--- src/rtl/ahb_pkg.sv ---
// AHB-Lite encodings shared by the burst master and the SRAM slave interface.
package ahb_pkg;

   localparam logic [1:0] HTRANS_IDLE   = 2'b00;
   localparam logic [1:0] HTRANS_BUSY   = 2'b01;
   localparam logic [1:0] HTRANS_NONSEQ = 2'b10;
   localparam logic [1:0] HTRANS_SEQ    = 2'b11;

   localparam logic [2:0] HBURST_SINGLE = 3'd0;
   localparam logic [2:0] HBURST_INCR   = 3'd1;
   localparam logic [2:0] HBURST_WRAP4  = 3'd2;
   localparam logic [2:0] HBURST_INCR4  = 3'd3;
   localparam logic [2:0] HBURST_WRAP8  = 3'd4;
   localparam logic [2:0] HBURST_INCR8  = 3'd5;
   localparam logic [2:0] HBURST_WRAP16 = 3'd6;
   localparam logic [2:0] HBURST_INCR16 = 3'd7;

   localparam logic [2:0] HSIZE_BYTE = 3'd0;
   localparam logic [2:0] HSIZE_HW   = 3'd1;
   localparam logic [2:0] HSIZE_WORD = 3'd2;

   localparam logic [1:0] HRESP_OKAY  = 2'b00;
   localparam logic [1:0] HRESP_ERROR = 2'b01;

   localparam int unsigned BEAT_W = 5;

   typedef enum logic [1:0] {
      MST_IDLE,
      MST_ADDR,
      MST_LAST,
      MST_ERR
   } mst_state_t;

   // Beat count of a burst; undefined-length INCR takes len, with 0 meaning 1.
   function automatic logic [BEAT_W-1:0] beats_of(input logic [2:0] hburst,
                                                  input logic [BEAT_W-1:0] len);
      case (hburst)
         HBURST_INCR:                  beats_of = (len == '0) ? BEAT_W'(1) : len;
         HBURST_WRAP4,  HBURST_INCR4:  beats_of = BEAT_W'(4);
         HBURST_WRAP8,  HBURST_INCR8:  beats_of = BEAT_W'(8);
         HBURST_WRAP16, HBURST_INCR16: beats_of = BEAT_W'(16);
         default:                      beats_of = BEAT_W'(1);
      endcase
   endfunction

   function automatic logic is_wrap(input logic [2:0] hburst);
      return (hburst == HBURST_WRAP4) || (hburst == HBURST_WRAP8) ||
             (hburst == HBURST_WRAP16);
   endfunction

endpackage

--- src/rtl/ahb_addr_gen.sv ---
// Next beat address for INCR/WRAP bursts and 1KB boundary crossing detect.
module ahb_addr_gen
   import ahb_pkg::*;
#(
   parameter int unsigned AW = 32
) (
   input  logic [AW-1:0]     addr,
   input  logic [2:0]        size,
   input  logic [2:0]        burst,
   input  logic [BEAT_W-1:0] beats,
   output logic [AW-1:0]     next_addr_c,
   output logic              cross_1k_c
);

   logic [AW-1:0] inc;
   logic [AW-1:0] incr_addr;
   logic [AW-1:0] wrap_mask;

   always_comb begin
      inc         = AW'(1) << size;
      incr_addr   = addr + inc;
      wrap_mask   = (AW'(beats) << size) - AW'(1);
      next_addr_c = incr_addr;
      if (is_wrap(burst)) begin
         next_addr_c = (addr & ~wrap_mask) | (incr_addr & wrap_mask);
      end
      // Wrapping bursts stay inside an aligned window, so only INCR types can cross.
      cross_1k_c  = !is_wrap(burst) && (next_addr_c[AW-1:10] != addr[AW-1:10]);
   end

endmodule

--- src/rtl/ahb_burst_master.sv ---
// AHB-Lite burst master: turns one command into a pipelined address/data burst.
module ahb_burst_master
   import ahb_pkg::*;
#(
   parameter int unsigned AW = 32,
   parameter int unsigned DW = 32
) (
   input  logic          hclk,
   input  logic          hreset,
   input  logic          cmd_valid,
   output logic          cmd_ready,
   input  logic [AW-1:0] cmd_addr,
   input  logic          cmd_write,
   input  logic [2:0]    cmd_size,
   input  logic [2:0]    cmd_burst,
   input  logic [4:0]    cmd_len,
   input  logic [DW-1:0] wdata,
   output logic          wdata_req,
   output logic [DW-1:0] rdata,
   output logic          rdata_valid,
   output logic          done,
   output logic          err,
   output logic          busy,
   output logic [AW-1:0] haddr,
   output logic [1:0]    htrans,
   output logic          hwrite,
   output logic [2:0]    hsize,
   output logic [2:0]    hburst,
   output logic [DW-1:0] hwdata,
   input  logic          hready,
   input  logic [1:0]    hresp,
   input  logic [DW-1:0] hrdata
);

   mst_state_t        state_q, state_d;
   logic [BEAT_W-1:0] beat_cnt_q, beat_cnt_d;
   logic [BEAT_W-1:0] beats_q, beats_d;
   logic              dp_valid_q, dp_valid_d;
   logic              dp_write_q, dp_write_d;
   logic [AW-1:0]     haddr_d;
   logic [1:0]        htrans_d;
   logic              hwrite_d;
   logic [2:0]        hsize_d;
   logic [2:0]        hburst_d;
   logic [DW-1:0]     hwdata_d;
   logic              cmd_ready_d, done_d, err_d, busy_d;
   logic              ahb_err_c;
   logic [AW-1:0]     next_addr_c;
   logic              cross_1k_c;

   ahb_addr_gen #(.AW(AW)) u_addr_gen (
      .addr        (haddr),
      .size        (hsize),
      .burst       (hburst),
      .beats       (beats_q),
      .next_addr_c (next_addr_c),
      .cross_1k_c  (cross_1k_c)
   );

   assign rdata       = hrdata;
   assign rdata_valid = dp_valid_q && !dp_write_q && hready;
   // First cycle of a two-cycle ERROR response on the pending data phase.
   assign ahb_err_c   = dp_valid_q && (hresp == HRESP_ERROR) && !hready;

   always_comb begin
      state_d    = state_q;
      beat_cnt_d = beat_cnt_q;
      beats_d    = beats_q;
      dp_valid_d = dp_valid_q;
      dp_write_d = dp_write_q;
      haddr_d    = haddr;
      htrans_d   = htrans;
      hwrite_d   = hwrite;
      hsize_d    = hsize;
      hburst_d   = hburst;
      hwdata_d   = hwdata;
      done_d     = 1'b0;
      err_d      = 1'b0;
      wdata_req  = 1'b0;

      case (state_q)
         MST_IDLE: begin
            if (cmd_valid && cmd_ready) begin
               if (cmd_size > HSIZE_WORD) begin
                  err_d = 1'b1;
               end else begin
                  state_d    = MST_ADDR;
                  beats_d    = beats_of(cmd_burst, cmd_len);
                  beat_cnt_d = beats_of(cmd_burst, cmd_len);
                  haddr_d    = cmd_addr & ~((AW'(1) << cmd_size) - AW'(1));
                  htrans_d   = HTRANS_NONSEQ;
                  hwrite_d   = cmd_write;
                  hsize_d    = cmd_size;
                  hburst_d   = cmd_burst;
               end
            end
         end
         MST_ADDR: begin
            if (ahb_err_c) begin
               htrans_d   = HTRANS_IDLE;
               dp_valid_d = 1'b0;
               state_d    = MST_ERR;
            end else if (hready) begin
               dp_valid_d = 1'b1;
               dp_write_d = hwrite;
               beat_cnt_d = beat_cnt_q - BEAT_W'(1);
               if (hwrite) begin
                  wdata_req = 1'b1;
                  hwdata_d  = wdata;
               end
               if (beat_cnt_q == BEAT_W'(1)) begin
                  htrans_d = HTRANS_IDLE;
                  state_d  = MST_LAST;
               end else begin
                  haddr_d  = next_addr_c;
                  htrans_d = cross_1k_c ? HTRANS_NONSEQ : HTRANS_SEQ;
               end
            end
         end
         MST_LAST: begin
            if (ahb_err_c) begin
               dp_valid_d = 1'b0;
               state_d    = MST_ERR;
            end else if (hready) begin
               dp_valid_d = 1'b0;
               done_d     = 1'b1;
               state_d    = MST_IDLE;
            end
         end
         MST_ERR: begin
            if (hready) begin
               err_d   = 1'b1;
               state_d = MST_IDLE;
            end
         end
         default: state_d = MST_IDLE;
      endcase

      // Ready only once idle for a full cycle, leaving a bubble after each burst.
      cmd_ready_d = (state_q == MST_IDLE) && (state_d == MST_IDLE);
      busy_d      = (state_d != MST_IDLE);
   end

   always_ff @(posedge hclk) begin
      if (hreset) begin
         state_q    <= MST_IDLE;
         beat_cnt_q <= '0;
         beats_q    <= '0;
         dp_valid_q <= 1'b0;
         dp_write_q <= 1'b0;
         haddr      <= '0;
         htrans     <= HTRANS_IDLE;
         hwrite     <= 1'b0;
         hsize      <= '0;
         hburst     <= '0;
         hwdata     <= '0;
         cmd_ready  <= 1'b1;
         done       <= 1'b0;
         err        <= 1'b0;
         busy       <= 1'b0;
      end else begin
         state_q    <= state_d;
         beat_cnt_q <= beat_cnt_d;
         beats_q    <= beats_d;
         dp_valid_q <= dp_valid_d;
         dp_write_q <= dp_write_d;
         haddr      <= haddr_d;
         htrans     <= htrans_d;
         hwrite     <= hwrite_d;
         hsize      <= hsize_d;
         hburst     <= hburst_d;
         hwdata     <= hwdata_d;
         cmd_ready  <= cmd_ready_d;
         done       <= done_d;
         err        <= err_d;
         busy       <= busy_d;
      end
   end

endmodule

--- config.mk ---
export PLATFORM = asap7
export DESIGN_NAME = ahb_burst_master
export DESIGN_NICKNAME = d
export VERILOG_FILES = /design/src/rtl/ahb_pkg.sv /design/src/rtl/ahb_addr_gen.sv /design/src/rtl/ahb_burst_master.sv
export SDC_FILE = /design/constraint.sdc
export NUM_CORES = 1
export LEC_CHECK = 0
export CORE_ASPECT_RATIO = 1.2
export CORE_MARGIN = 2
export CORE_UTILIZATION = 25
export CORNER = TC
export CTS_BUF_LIST = BUFx4_ASAP7_75t_R BUFx8_ASAP7_75t_R BUFx16f_ASAP7_75t_R
export DETAILED_ROUTE_END_ITERATION = 10
export DONT_BUFFER_PORTS = 1
export GPL_ROUTABILITY_DRIVEN = 1
export GPL_TIMING_DRIVEN = 0
export PLACE_DENSITY = 0.44
export SKIP_CTS_REPAIR_TIMING = 1
export SLEW_MARGIN = 20
export SYNTH_ARGS = -nofsm -noshare
export SYNTH_HDL_FRONTEND = slang
export SYNTH_SLANG_ARGS = --single-unit
--- constraint.sdc ---
# times in ps, capacitances in fF
create_clock -name hclk -period 510 [get_ports hclk]
set_input_delay 51 -clock hclk [delete_from_list [all_inputs] [get_ports hclk]]
set_output_delay 51 -clock hclk [all_outputs]
set_load 2 [all_outputs]
==> results of run 1 <==
-- synth_stat cells, drive strengths merged (2+ instances only) --
library cell and instances:
OA22 5, OR2 50, OAI22 2, AND2 24
XOR2 4, DFFHQN 91, OR4 21, AND4 12
AND3 28, AO31 2, OA211 66, AO22 6
NOR3 2, BUF 91, OA21 32, AO211 2
OR3 42, AO32 10, AO221 5, AOI211 6
AOI21 20, NOR2 22, OAI21 15, NAND2 30
AO21 62, XNOR2 18, OA31 3, OR5 12
INV 104
-- cell type report --
class                           instances  share of cell area
Clock buffer                            9             0.00892
Buffer                                 91              0.0739
Inverter                              104              0.0449
Clock inverter                          7              0.0170
Sequential cell                        91               0.258
Multi-Input combinational cell        506               0.522
Tap cell                              154              0.0436
Timing Repair Buffer                   39              0.0317
-- metrics by stage --
| stage | setup WS (ps) | total power, mW | hold slack (ps) | TNS (ps) | utilization |
|---|---|---|---|---|---|
| 2_1_floorplan | 1.00 | 0.411 | 62.9 | 0 | - |
| 3_3_place_gp | -43.3 | 0.441 | 65.4 | -316 | 0.267 |
| 3_5_place_dp | -44.7 | 0.440 | 65.0 | -345 | 0.267 |
| 4_1_cts | -43.6 | 0.579 | -20.2 | -352 | 0.275 |
| 5_1_grt | -32.8 | 0.600 | 2.07 | -266 | 0.285 |
| 6_report | -20.6 | 0.579 | 6.47 | -133 | 0.285 |
-- how the worst min path moves through the flow --
stage	start	to	slack (ps)	depth (start not counted)
final	cmd_addr[25]	haddr[25]$_SDFFE_PP0P_	6	3
after global routing	cmd_addr[25]	haddr[25]$_SDFFE_PP0P_	2	3
after CTS	cmd_addr[24]	haddr[24]$_SDFFE_PP0P_	-20	2
after detailed placement	cmd_addr[24]	haddr[24]$_SDFFE_PP0P_	65	2
after global placement	dp_write_q$_SDFFE_PP0P_	dp_write_q$_SDFFE_PP0P_	65	2
after floorplan	haddr[0]$_SDFFE_PP0P_	haddr[0]$_SDFFE_PP0P_	63	1
-- cells by family (layout without fill, tap and decap cells) --
| kind of cell | count (synthesis) | in the layout | share of synthesized area |
|---|---|---|---|
| and+or+nand+nor | 244 | 244 | 0.245 |
| DFF | 91 | 91 | 0.290 |
| xor gates and xnor gates | 22 | 22 | 0.0387 |
| AOI/OAI and AO/OA | 239 | 239 | 0.299 |
| adders and majority gates | 1 | 1 | 0.00223 |
| buffers and inverters | 195 | 250 | 0.126 |
-- state kept, by name, indices dropped and copies added (netlist names), 2 cells and up --
name,flops
beat_cnt_q,5
beats_q,5
haddr,32
hburst,3
hsize,3
htrans,2
hwdata,32
state_q,2
-- report_power, final --
group	switching (mW)	leakage, nW	internal [mW]
clock network	0.0988	2.32	0.0446
registers	0.0142	20.1	0.231
logic	0.103	74.3	0.0880
total	0.216	96.7	0.364
-- critical path, delay by kind of cell, from the launching register on --
family / cells / cell delay (ps)
flip-flops: 1 / 66
AND/OR/NAND/NOR: 4 / 141
adder cells (fa/ha/maj): 1 / 32
AO/OA/AOI/OAI: 5 / 155
buffers and inverters: 6 / 128
-- routing by layer --
layer	vias to the layer above	GRT usage	routed length [um]
M1	2823	-	-
M2	4234	0.144	1230
M3	546	0.135	1480
M4	139	0.0451	433
M5	2	0.0315	205
M6	0	0	0
M7	-	0	0
==> results, run 1 <==
- The run finished, with violations left.
- The final reports fail on setup timing.
- The critical path class is reg2reg.
- The detail-routed via count per cell is 7.74.
- The placed instances occupy a cell area of ~97 sq um.
- The storage element area is about 27 sq um.
- The clock skew after layout is 5.25 ps.
- Measured in cells, the most critical reg-to-reg path has a length of 16.
- Leaving out fill and tap cells, the most frequent cells in the layout are INVx1_ASAP7_75t_R (102), BUFx2_ASAP7_75t_R (98), DFFHQNx1_ASAP7_75t_R (91).
- The share of the cycle needed by the critical path after routing is 1.04.
- STA puts the critical path data required time at 580 ps.
- STA classifies the critical path startpoint as a flop.
- Of all nets on the critical path, the largest fanout is 10.
- The dominant cell type by area after synthesis is DFFHQNx1_ASAP7_75t_R.
- Setup repair after global routing could not meet its margin everywhere.
- The clock root buffer master is BUFx4_ASAP7_75t_R.
- The slowest cell on the critical path is DFFHQNx1_ASAP7_75t_R.
- Across the run, the number of max-cap violations was 0.
- The fill cell instance count of the final layout is approximately 1,800.
- In this run the power density over the cells is 5630 nW/um^2.
- For the worst-skew pair, the clock arrives at the later sink with an insertion delay of slightly above 70 ps.
- Summing all multi-input logic gate instances after layout gives ~54 sq um.
- The final non-filler cell total is about 1,000.
- The launch point of the worst reg-to-reg path is hsize[2]$_SDFFE_PP0P_.
- The proportion of synthesized chip area in sequential cells is 0.290.
- The count of synthesis-stage warnings from yosys is 1.
- CTS built an H-tree with a depth of 3.
- The final weighted congestion of routability-driven global placement is roughly 0.56.
- The type of the tightest min-delay check is in2reg.
- In this run the cell area of the synthesized design comes to 91.6 sq um.
- In this run the horizontal extent of the chip is 21.5 um.
- The final max-slew violation count is 0.
- The signal on the critical path passes through BUFx6f -> INVx5 -> BUFx12f -> OR3x1 -> FAx1 -> INVx1 -> OA21x2 -> OA21x2 -> OA33x2 -> OA21x2 -> OR4x2 -> BUFx3 -> OR2x2 -> BUFx6f -> OR3x1 -> AO32x1.
- Global routing finished with a remaining overflow of 0.
- Following the worst setup path forward leads to its endpoint at haddr[25]$_SDFFE_PP0P_.
- The die outline area is 536 sq um.
- The number of endpoints with negative hold slack in the final report is 0.
- The DRC marker count from the first detailed-route iteration is ~190.
- On the worst path, the slowest cell contributes a delay of 66 ps.
- In this run the standard cell core region covers 361 sq um.
- The final critical-path setup slack is -20.6 ps.
- The highest achievable clock rate is 1.88 GHz.
- The routed wire length is around 3400 um.
- From bottom edge to top edge, the die measures 25.0 um.
- The synthesized net count is between 900 and 1,000.
- The post-layout minimum cycle time is 531 ps.
- The setup check on the worst reg-to-reg path leaves a slack of -21 ps.
- The maximum number of pins on one net before global-route repair is 20.
- The setup violation total in the final timing report is 11.
- The top-level I/O count is around 230.
- The first global-routing pass estimated between 4000 and 5000 um of wire.
- The number of vias after detailed routing is 7,744.
- The first-pass iteration count of the detailed router is 4.
- The post-synthesis sequential element count is slightly above 90.
- The data arrival time at the worst-slack endpoint is around 600 ps.
- The total half-perimeter wirelength after legalization and detailed placement is between 2000 and 3000 um.
- The portion of synthesized cell area occupied by the leading cell type is 0.290.
- The via count of the first global-routing pass came to roughly 6,700.
- The share of flip-flops with an asynchronous set or reset after synthesis is 0.
- The total track usage is 0.0723.
- The number of placed instances, taps included, is ~950.
- For this run, the leading register cell type out of synthesis is DFFHQNx1_ASAP7_75t_R.
- Relative to the synthesized area, the layout overhead comes to 12.3%.
- Headroom to the max-slew limit came out at 0.695.
- The endpoint identified for the worst register-to-register timing path is haddr[25]$_SDFFE_PP0P_.
- The number of buffers between clock root and the deepest sink is 2.
- After clock tree synthesis, the clock-pin slew on the worst setup and hold paths is 33 ps.
- The mean cell area of the mapped netlist is 0.116 sq um.
- The critical path startpoint is hsize[2]$_SDFFE_PP0P_.
- The synthesized instance count is 792.
- The average wire per standard cell is between 3 and 4 um.
- The diode insertion count for antenna repair is 0.
- The net total in the final layout is ~960.
- The finished layout cell area is 103 sq um.
- The type of element capturing the critical path is a flop.
- For the pin with the worst max-slew slack, the measured transition is between 90 and 100 ps.
- The cell with the most instances on the worst path is OA21x2_ASAP7_75t_R.
- Clock tree synthesis inserted a total of 9 buffers.
- In this run the remaining antenna-violating nets after routing total 0.
- The number of clock sinks seen by CTS is just over 90.
- The number of buffers added on ports is 0.
- The leakage power is between 90 and 100 nW.
- After detailed routing, the number of remaining DRC violations is 0.
- After synthesis, the cell types taking the most area are DFFHQNx1_ASAP7_75t_R (29%), OA211x2_ASAP7_75t_R (8.4%), BUFx2_ASAP7_75t_R (6.5%).
- Leaving out fill and tap cells, the most frequent cell in the layout is INVx1_ASAP7_75t_R.
- The CTS tree is done.
- Across the VDD grid, the largest voltage drop is about 0.0013 V.
- The number of different library cells in the post-synthesis netlist is 43.
- The share of cells above drive strength 1 is 0.425.
- The site row count is a little under 80.
- The initial core utilization is 0.253.
Note: power is estimated with default switching activity, not from simulation.
==> run 2: changes to the inputs <==
==> constraint.sdc (replaced) <==
# times in ps, capacitances in fF
create_clock -name hclk -period 480 [get_ports hclk]
set_input_delay 48 -clock hclk [delete_from_list [all_inputs] [get_ports hclk]]
set_output_delay 48 -clock hclk [all_outputs]
set_load 2 [all_outputs]
==> run 2 against run 1 <==
- the run still ends with setup timing unresolved
- register-to-register slack lost 19 ps
- core utilization about the same
- critical endpoint is now haddr[30]$_SDFFE_PP0P_
- clock skew up 0.98 ps
- via count down 2.0%
- power is 5.9% higher
- final area is essentially flat
- maximum frequency increased by 2.1%
- die area unchanged
- combinational power rose by 6%
- routed wire length fell by 1.1%
- worst hold slack improved by 1.2 ps
==> results, run 2 (synthesis results as in run 1) <==
- The tightest min-delay check is of the in2reg type.
- The detailed router finished its first iteration with 150 violations.
- Counting I/O delays and the setup requirement, the final critical path takes 520 ps.
- ~230 I/O pins were placed.
- The initial core utilization is 0.253.
- The slowest cell on the critical path is DFFHQNx1_ASAP7_75t_R.
- The leakage power is between 90 and 100 nW.
- Setup repair after global routing could not meet its margin everywhere.
- The global-route wire length before repair is 4590 um.
- The finished layout cell area is roughly 100 sq um.
- In this run the tightest slew margin relative to its limit is 0.722.
- The post-CTS clock slew at the launch and capture registers of the worst setup and hold paths is about 32 ps.
- The placeable core region is ~360 sq um.
- The final max-slew violation count was 0.
- In the final timing run, aggregate negative setup slack is -399 ps.
- The total overflow reported by the global router is 0.
- Of the cells placed in the final design, the portion with a size suffix greater than 1 is 0.427.
- Leaving out fill and tap cells, the most frequent cell in the layout is INVx1_ASAP7_75t_R.
- The routed wire length is around 3300 um.
- The maximum fanout encountered on the critical timing path is 10.
- The detail-routed via count per cell is between 7 and 8.
- The depth of the worst hold-timing path is 2.
- The largest single stage delay on the critical path is ~73 ps.
- Of the total power, the clock network draws 0.244.
- The required time at the worst-slack endpoint is 548 ps.
- The sequential share of power is 0.425.
- The CTS tree is done.
- The area overhead of the layout relative to synthesis is 12.2%.
- After floorplanning, the core was divided into 77 placement rows.
- Excluding fillers, the count of instances in the completed layout stands at between 1,000 and 1,500.
- The fill cell instance count of the final layout is around 1,800.
- The die covers around 540 sq um.
- The type of element capturing the critical path is a flop.
- The net switching component of the power is approximately 0.22 mW.
- The busiest metal layer after global routing is M2.
- The total half-perimeter wirelength after legalization and detailed placement is between 2000 and 3000 um.
- The transition time at the pin with the least slew margin is roughly 89 ps.
- For this run, global-route usage on M2 was measured as 0.144.
- The pre-CTS setup slack is -75.6 ps.
- The number of clock sinks seen by CTS is between 90 and 100.
- Data arrives at the worst endpoint at 588 ps.
- The first-pass iteration count of the detailed router is 4.
- The cell with the most instances on the worst path is OA21x2_ASAP7_75t_R.
- Of the total power, the share spent switching nets is 0.355.
- The reported max-cap violation count is 0.
- The M3 demand-to-capacity share in global routing is 0.138.
- Setup violations remaining at the end of the flow were counted as 13.
- The number of buffers between clock root and the deepest sink is 2.
- The final critical-path setup slack is -39.8 ps.
- VDD sags by at most 0.00133 V.
- Entering global routing, the biggest net connects 18 pins.
- For the worst-skew pair, the clock arrives at the later sink with an insertion delay of 71 ps.
- The M4 routing resource usage after global routing is 0.0389.
- The final reports fail on setup timing.
- The library cells used most frequently in the layout, excluding fill and tap cells, are INVx1_ASAP7_75t_R (102), BUFx2_ASAP7_75t_R (100), DFFHQNx1_ASAP7_75t_R (91).
- The CTS buffer count is 9.
- Dividing the final minimum period by the clock period gives 1.08.
- After detailed routing, the average wire length per cell comes to approximately 3.3 um.
- The detailed-routed wire length on M4 is 347 um.
- The final layout contains 964 nets.
- After detailed routing, the wire length on M2 is between 1000 and 1500 um.
- The critical path class is reg2reg.
- Across every metal layer, demand over resource in global routing totals 0.0720.
- In this run, placement finished with an instance count of approximately 950.
- The relative contribution of combinational cells to total power is 0.331.
- The flow ran to the end, but the final reports show violations.
- The cell area reported after detailed placement is 96.7 sq um.
- The H-tree was split into 3 levels.
- The internal power of the cells is between 0.3 and 0.4 mW.
- In the final layout, the registers with the most flip-flops are haddr: 32 flops, hwdata: 32 flops.
- Clock skew on the completed layout was measured at between 6 and 7 ps.
- The via count of the first global-routing pass is approximately 7,000.
- The type of origin of the critical path is a flop.
- The final route contains approximately 7,600 vias.
- The number of endpoints with negative hold slack in the final report is 0.
- Walking the worst path, the cells encountered are INVx2 -> BUFx4f -> OR3x1 -> FAx1 -> INVx1 -> OA21x2 -> OA21x2 -> OA33x2 -> OA21x2 -> OR4x1 -> BUFx3 -> OR2x2 -> OR5x1 -> AO32x1.
- Power spread over the standard cell area amounts to between 5000 and 6000 nW/um^2.
- The y dimension of the die is 25.0 um.
- The final weighted congestion of routability-driven global placement is between 0.5 and 0.6.
- The routed design uses 1500 um of M3 wire.
- In this run the horizontal extent of the chip is around 21 um.
- The cell sitting at the root of the clock tree is a BUFx4_ASAP7_75t_R.
- For this run, the top clock speed supported by timing is slightly below 2 GHz.
- The count of nets left with antenna violations once routing finished came out at 0.
- The number of buffers added on ports is 0.
- In the routed design, unresolved DRC markers number 0.
- The post-layout total power is ~0.61 mW.
- For the worst flop-to-flop path, the logic depth is 14.
- The diode insertion count for antenna repair is 0.
## run 2: final cells by class
cell class                 instances  area (sq um)  share of cell area
buffer                            91          7.58              0.0737
clock buffer                      10          1.24              0.0120
clock inverter                     6          1.04              0.0101
inverter                         104          4.59              0.0447
multi-input combinational        506          53.6               0.521
sequential                        91          26.5               0.258
tap                              154          4.49              0.0437
timing repair buffer              46          3.79              0.0369
## run 2: path summary, 6_finish.rpt
path,start,end,slack [ps]
max,hsize[1]$_SDFFE_PP0P_,haddr[30]$_SDFFE_PP0P_,-40
min,hready,done$_SDFF_PP0_,8
max reg2reg,hsize[1]$_SDFFE_PP0P_,haddr[30]$_SDFFE_PP0P_,-40
min reg2reg,dp_write_q$_SDFFE_PP0P_,dp_write_q$_SDFFE_PP0P_,65
## run 2: power groups by stage
stage / sequential (mW) / clock [mW] / combinational (mW)
6_report: 0.261 / 0.150 / 0.203
2_1_floorplan: 0.268 / 0 / 0.169
3_5_place_dp: 0.271 / 0 / 0.198
4_1_cts: 0.261 / 0.155 / 0.198
5_1_grt: 0.262 / 0.161 / 0.214
3_3_place_gp: 0.271 / 0 / 0.198
## run 2: layer usage
layer / part of all wire / up-vias
M1: - / 2839
M2: 0.38 / 4166
M3: 0.45 / 450
M4: 0.10 / 133
M5: 0.066 / 2
M6: 0.00030 / 0
M7: 0 / -
## run 2: stage by stage
stage               utilization  hold slack (ps)
floorplan                     -             60.1
global placement          0.267             61.2
detailed placement        0.267             61.5
CTS                       0.274            -22.6
global route              0.285            0.901
finish                    0.285             7.65
## run 2: worst max-delay path: cells and delay by family, from the launching register on
| family | cells | cell delay, ps |
|---|---|---|
| buf+inv | 4 | 98 |
| simple gates | 4 | 156 |
| flops | 1 | 73 |
| fa+ha+maj | 1 | 32 |
| compound gates | 5 | 153 |
==> run 3: changes to the inputs <==
--- a/config.mk
+++ b/config.mk
@@ -5,7 +5,10 @@
 export SDC_FILE = /design/constraint.sdc
 export NUM_CORES = 1
 export LEC_CHECK = 0
-export CORE_ASPECT_RATIO = 1.2
+export CAP_MARGIN = 20
+export CELL_PAD_IN_SITES_DETAIL_PLACEMENT = 1
+export CELL_PAD_IN_SITES_GLOBAL_PLACEMENT = 1
+export CORE_ASPECT_RATIO = 2
 export CORE_MARGIN = 2
 export CORE_UTILIZATION = 25
 export CORNER = TC
@@ -14,7 +17,7 @@
 export DONT_BUFFER_PORTS = 1
 export GPL_ROUTABILITY_DRIVEN = 1
 export GPL_TIMING_DRIVEN = 0
-export PLACE_DENSITY = 0.44
+export PLACE_DENSITY = 0.53
 export SKIP_CTS_REPAIR_TIMING = 1
 export SLEW_MARGIN = 20
 export SYNTH_ARGS = -nofsm -noshare
==> run 3 against run 2 <==
- worst hold slack worse by 1.1 ps
- highest routed layer is now M5
- sequential power about the same
- global-route usage grew 0.45 points
- critical path depth did not move
- flip-flop and latch count stayed put
- sequential share of layout area grew 0.070 points
- core utilization increased by 0.088 points
- first-iteration DRC count is 32% lower
- clock skew decreased by 0.35 ps
- critical endpoint is now haddr[14]$_SDFFE_PP0P_
- the run still ends with setup timing unresolved
- clock power grew 23%
==> results, run 3 (synthesis results as in run 1) <==
- The flow ran to the end, but the final reports show violations.
- The final reports fail on setup timing.
- The data arrival time at the worst-slack endpoint is between 500 and 600 ps.
- The setup violation total in the final timing report is 13.
- The detail-routed via count per cell is approximately 7.3.
- The peak per-stage delay on the critical path is 68 ps.
- The total half-perimeter wirelength after legalization and detailed placement is a little under 3000 um.
- The total overflow reported by the global router is 0.
- The post-CTS clock slew at the launch and capture registers of the worst setup and hold paths is 23 ps.
- The number of endpoints with negative hold slack in the final report is 0.
- Leaving out fill and tap cells, the most frequent cell in the layout is INVx1_ASAP7_75t_R.
- Buffers inserted during clock tree synthesis total 9.
- Buffers placed on the I/O ports in this run total 0.
- The area growth from synthesis to layout is 11.9%.
- For this run, the detailed router's first-pass iteration total came to 4.
- The transition time at the pin with the least slew margin is just under 80 ps.
- Counting along the longest clock path gives a buffer depth of 2.
- The type of the tightest min-delay check is in2reg.
- The critical path in this run is classified as reg2reg.
- Hold timing on the final database bottoms out at a slack of around 6.6 ps.
- The final critical-path setup slack is -42.4 ps.
- The slowest cell on the critical path is DFFHQNx1_ASAP7_75t_R.
- The reported max-cap violation count is 0.
- In the detailed route, the total length drawn on M4 is 473 um.
- The maximum number of pins on one net before global-route repair is 20.
- Headroom to the max-slew limit came out at 0.752.
- The share of the cycle needed by the critical path after routing is 1.09.
- The total track usage is 0.0764.
- The diode insertion count for antenna repair is 0.
- The clock drives 91 sinks.
- Summed over all nets, wire length on M3 after detailed routing comes to ~1800 um.
- In this run the vertical extent of the chip is 31.1 um.
- The clock skew after layout is 5.87 ps.
- The analysis attributes to cell leakage a power of roughly 96 nW.
- The clock root buffer master is BUFx8_ASAP7_75t_R.
- The number of vias after detailed routing is between 7,000 and 8,000.
- The top-level I/O count is approximately 230.
- The end-of-flow core utilization is 0.285.
- The placeable core region is ~360 sq um.
- After detailed routing, the average wire length per cell comes to ~3.4 um.
- The final max-slew violation count is 0.
- The required time at the worst-slack endpoint is 538 ps.
- At the later pin of the worst-skew pair, clock insertion delay measures a little over 60 ps.
- The type of element capturing the critical path is a flop.
- The final weighted congestion of routability-driven global placement is between 0.5 and 0.6.
- The site row count is 99.
- The cell that appears most often on the critical path is OA21x2_ASAP7_75t_R.
- The floorplan step defined a die boundary enclosing roughly 540 sq um.
- After routing, the total negative slack on setup checks comes to -464 ps.
- The family of cells with the greatest summed delay on the critical path is compound AO/OA/AOI/OAI gates.
- The post-route DRC violation count is 0.
- The global-route wire length before repair is a little under 5000 um.
- The worst setup path is launched from a flop.
- Once detail routing completed, the nets flagged for antenna violations numbered 0.
- The die is 17.5 um wide.
- In this run the number of H-tree levels came out at 3.
- For this block, the routed nets add up to between 3000 and 4000 um of wire.
- The detailed router put a total of 1150 um of wire on M2.
- In the layout the commonest cells are INVx1_ASAP7_75t_R (102), DFFHQNx1_ASAP7_75t_R (91), BUFx2_ASAP7_75t_R (82).
- Once layout is done, the placed cells without fillers occupy approximately 100 sq um.
- The ratio of total power to cell area is between 6000 and 7000 nW/um^2.
- Summing all placed instances gives a cell area of 97.9 sq um.
- Setup repair after global routing could not meet its margin everywhere.
- TritonCTS built the clock tree.
- The net total in the final layout is 940.
- The number of buffers and inverters on the critical path is 4.
- Counting I/O delays and the setup requirement, the final critical path takes about 520 ps.
- The first routing iteration left between 100 and 150 violations.
- The largest registers in the layout are haddr: 32 flops, hwdata: 32 flops.
- VDD sags by at most 0.00179 V.
- Derived from the worst setup path, the maximum achievable clock frequency is 1.91 GHz.
- The initial core utilization is 0.255.
- The signal on the critical path passes through INVx2 -> BUFx6f -> OR3x1 -> FAx1 -> INVx1 -> OA21x2 -> OA21x2 -> OA33x2 -> OA21x2 -> OR4x1 -> BUFx6f -> OR3x1 -> AO21x1 -> AO32x2.
- The maximum fanout encountered on the critical timing path is 8.
- The via count of the first global-routing pass is 7,123.
- The share of cells above drive strength 1 is 0.411.
- Power comes to 0.646 mW.
[run 3: stage by stage]
step	worst slack (ps)	std cells
floorplan	-29.0	792
finish	-42.4	1028
detailed placement	-84.4	990
CTS	-80.5	1006
global placement	-83.8	990
global route	-52.1	1028
[run 3: path summary, 6_finish.rpt]
kind                                start                 endpoint  slack (ps)  cells past startpoint
hold / removal               cmd_addr[10]   haddr[10]$_SDFFE_PP0P_           7                      3
setup reg to reg    hsize[1]$_SDFFE_PP0P_   haddr[14]$_SDFFE_PP0P_         -42                     14
hold reg to reg   dp_write_q$_SDFFE_PP0P_  dp_write_q$_SDFFE_PP0P_          66                      2
setup / recovery    hsize[1]$_SDFFE_PP0P_   haddr[14]$_SDFFE_PP0P_         -42                     14
[run 3: worst register-to-register path, stage by stage, from the launching register on]
cell and delay [ps]:
DFFHQNx1_ASAP7_75t_R 68, INVx2_ASAP7_75t_R 24, BUFx6f_ASAP7_75t_R 28, OR3x1_ASAP7_75t_R 39
FAx1_ASAP7_75t_R 32, INVx1_ASAP7_75t_R 23, OA21x2_ASAP7_75t_R 28, OA21x2_ASAP7_75t_R 23
OA33x2_ASAP7_75t_R 44, OA21x2_ASAP7_75t_R 33, OR4x1_ASAP7_75t_R 54, BUFx6f_ASAP7_75t_R 33
OR3x1_ASAP7_75t_R 34, AO21x1_ASAP7_75t_R 23, AO32x2_ASAP7_75t_R 37
[run 3: cell type report]
class                           count  area (sq um)
Timing Repair Buffer               23          1.98
Clock inverter                      7          1.11
Inverter                          104          4.67
Multi-Input combinational cell    506          53.6
Buffer                             90          7.35
Fill cell                        1988           257
Sequential cell                    91          26.5
Tap cell                          198          5.77
Clock buffer                        9          1.57
[run 3: per-layer routing]
metal / GRT usage / part of all wire / vias up
M2: 0.133 / 0.32 / 4173
M4: 0.0486 / 0.13 / 89
M5: 0.0263 / 0.046 / 0
M3: 0.164 / 0.50 / 477
M7: 0 / 0 / -
M6: 0 / 0 / 0
M1: - / - / 2790
[run 3: power by group]
part	switching, mW	leakage, nW	internal [mW]
logic	0.110	72.2	0.0907
clock network	0.107	3.43	0.0767
registers	0.0155	20.1	0.246
total	0.232	95.8	0.414
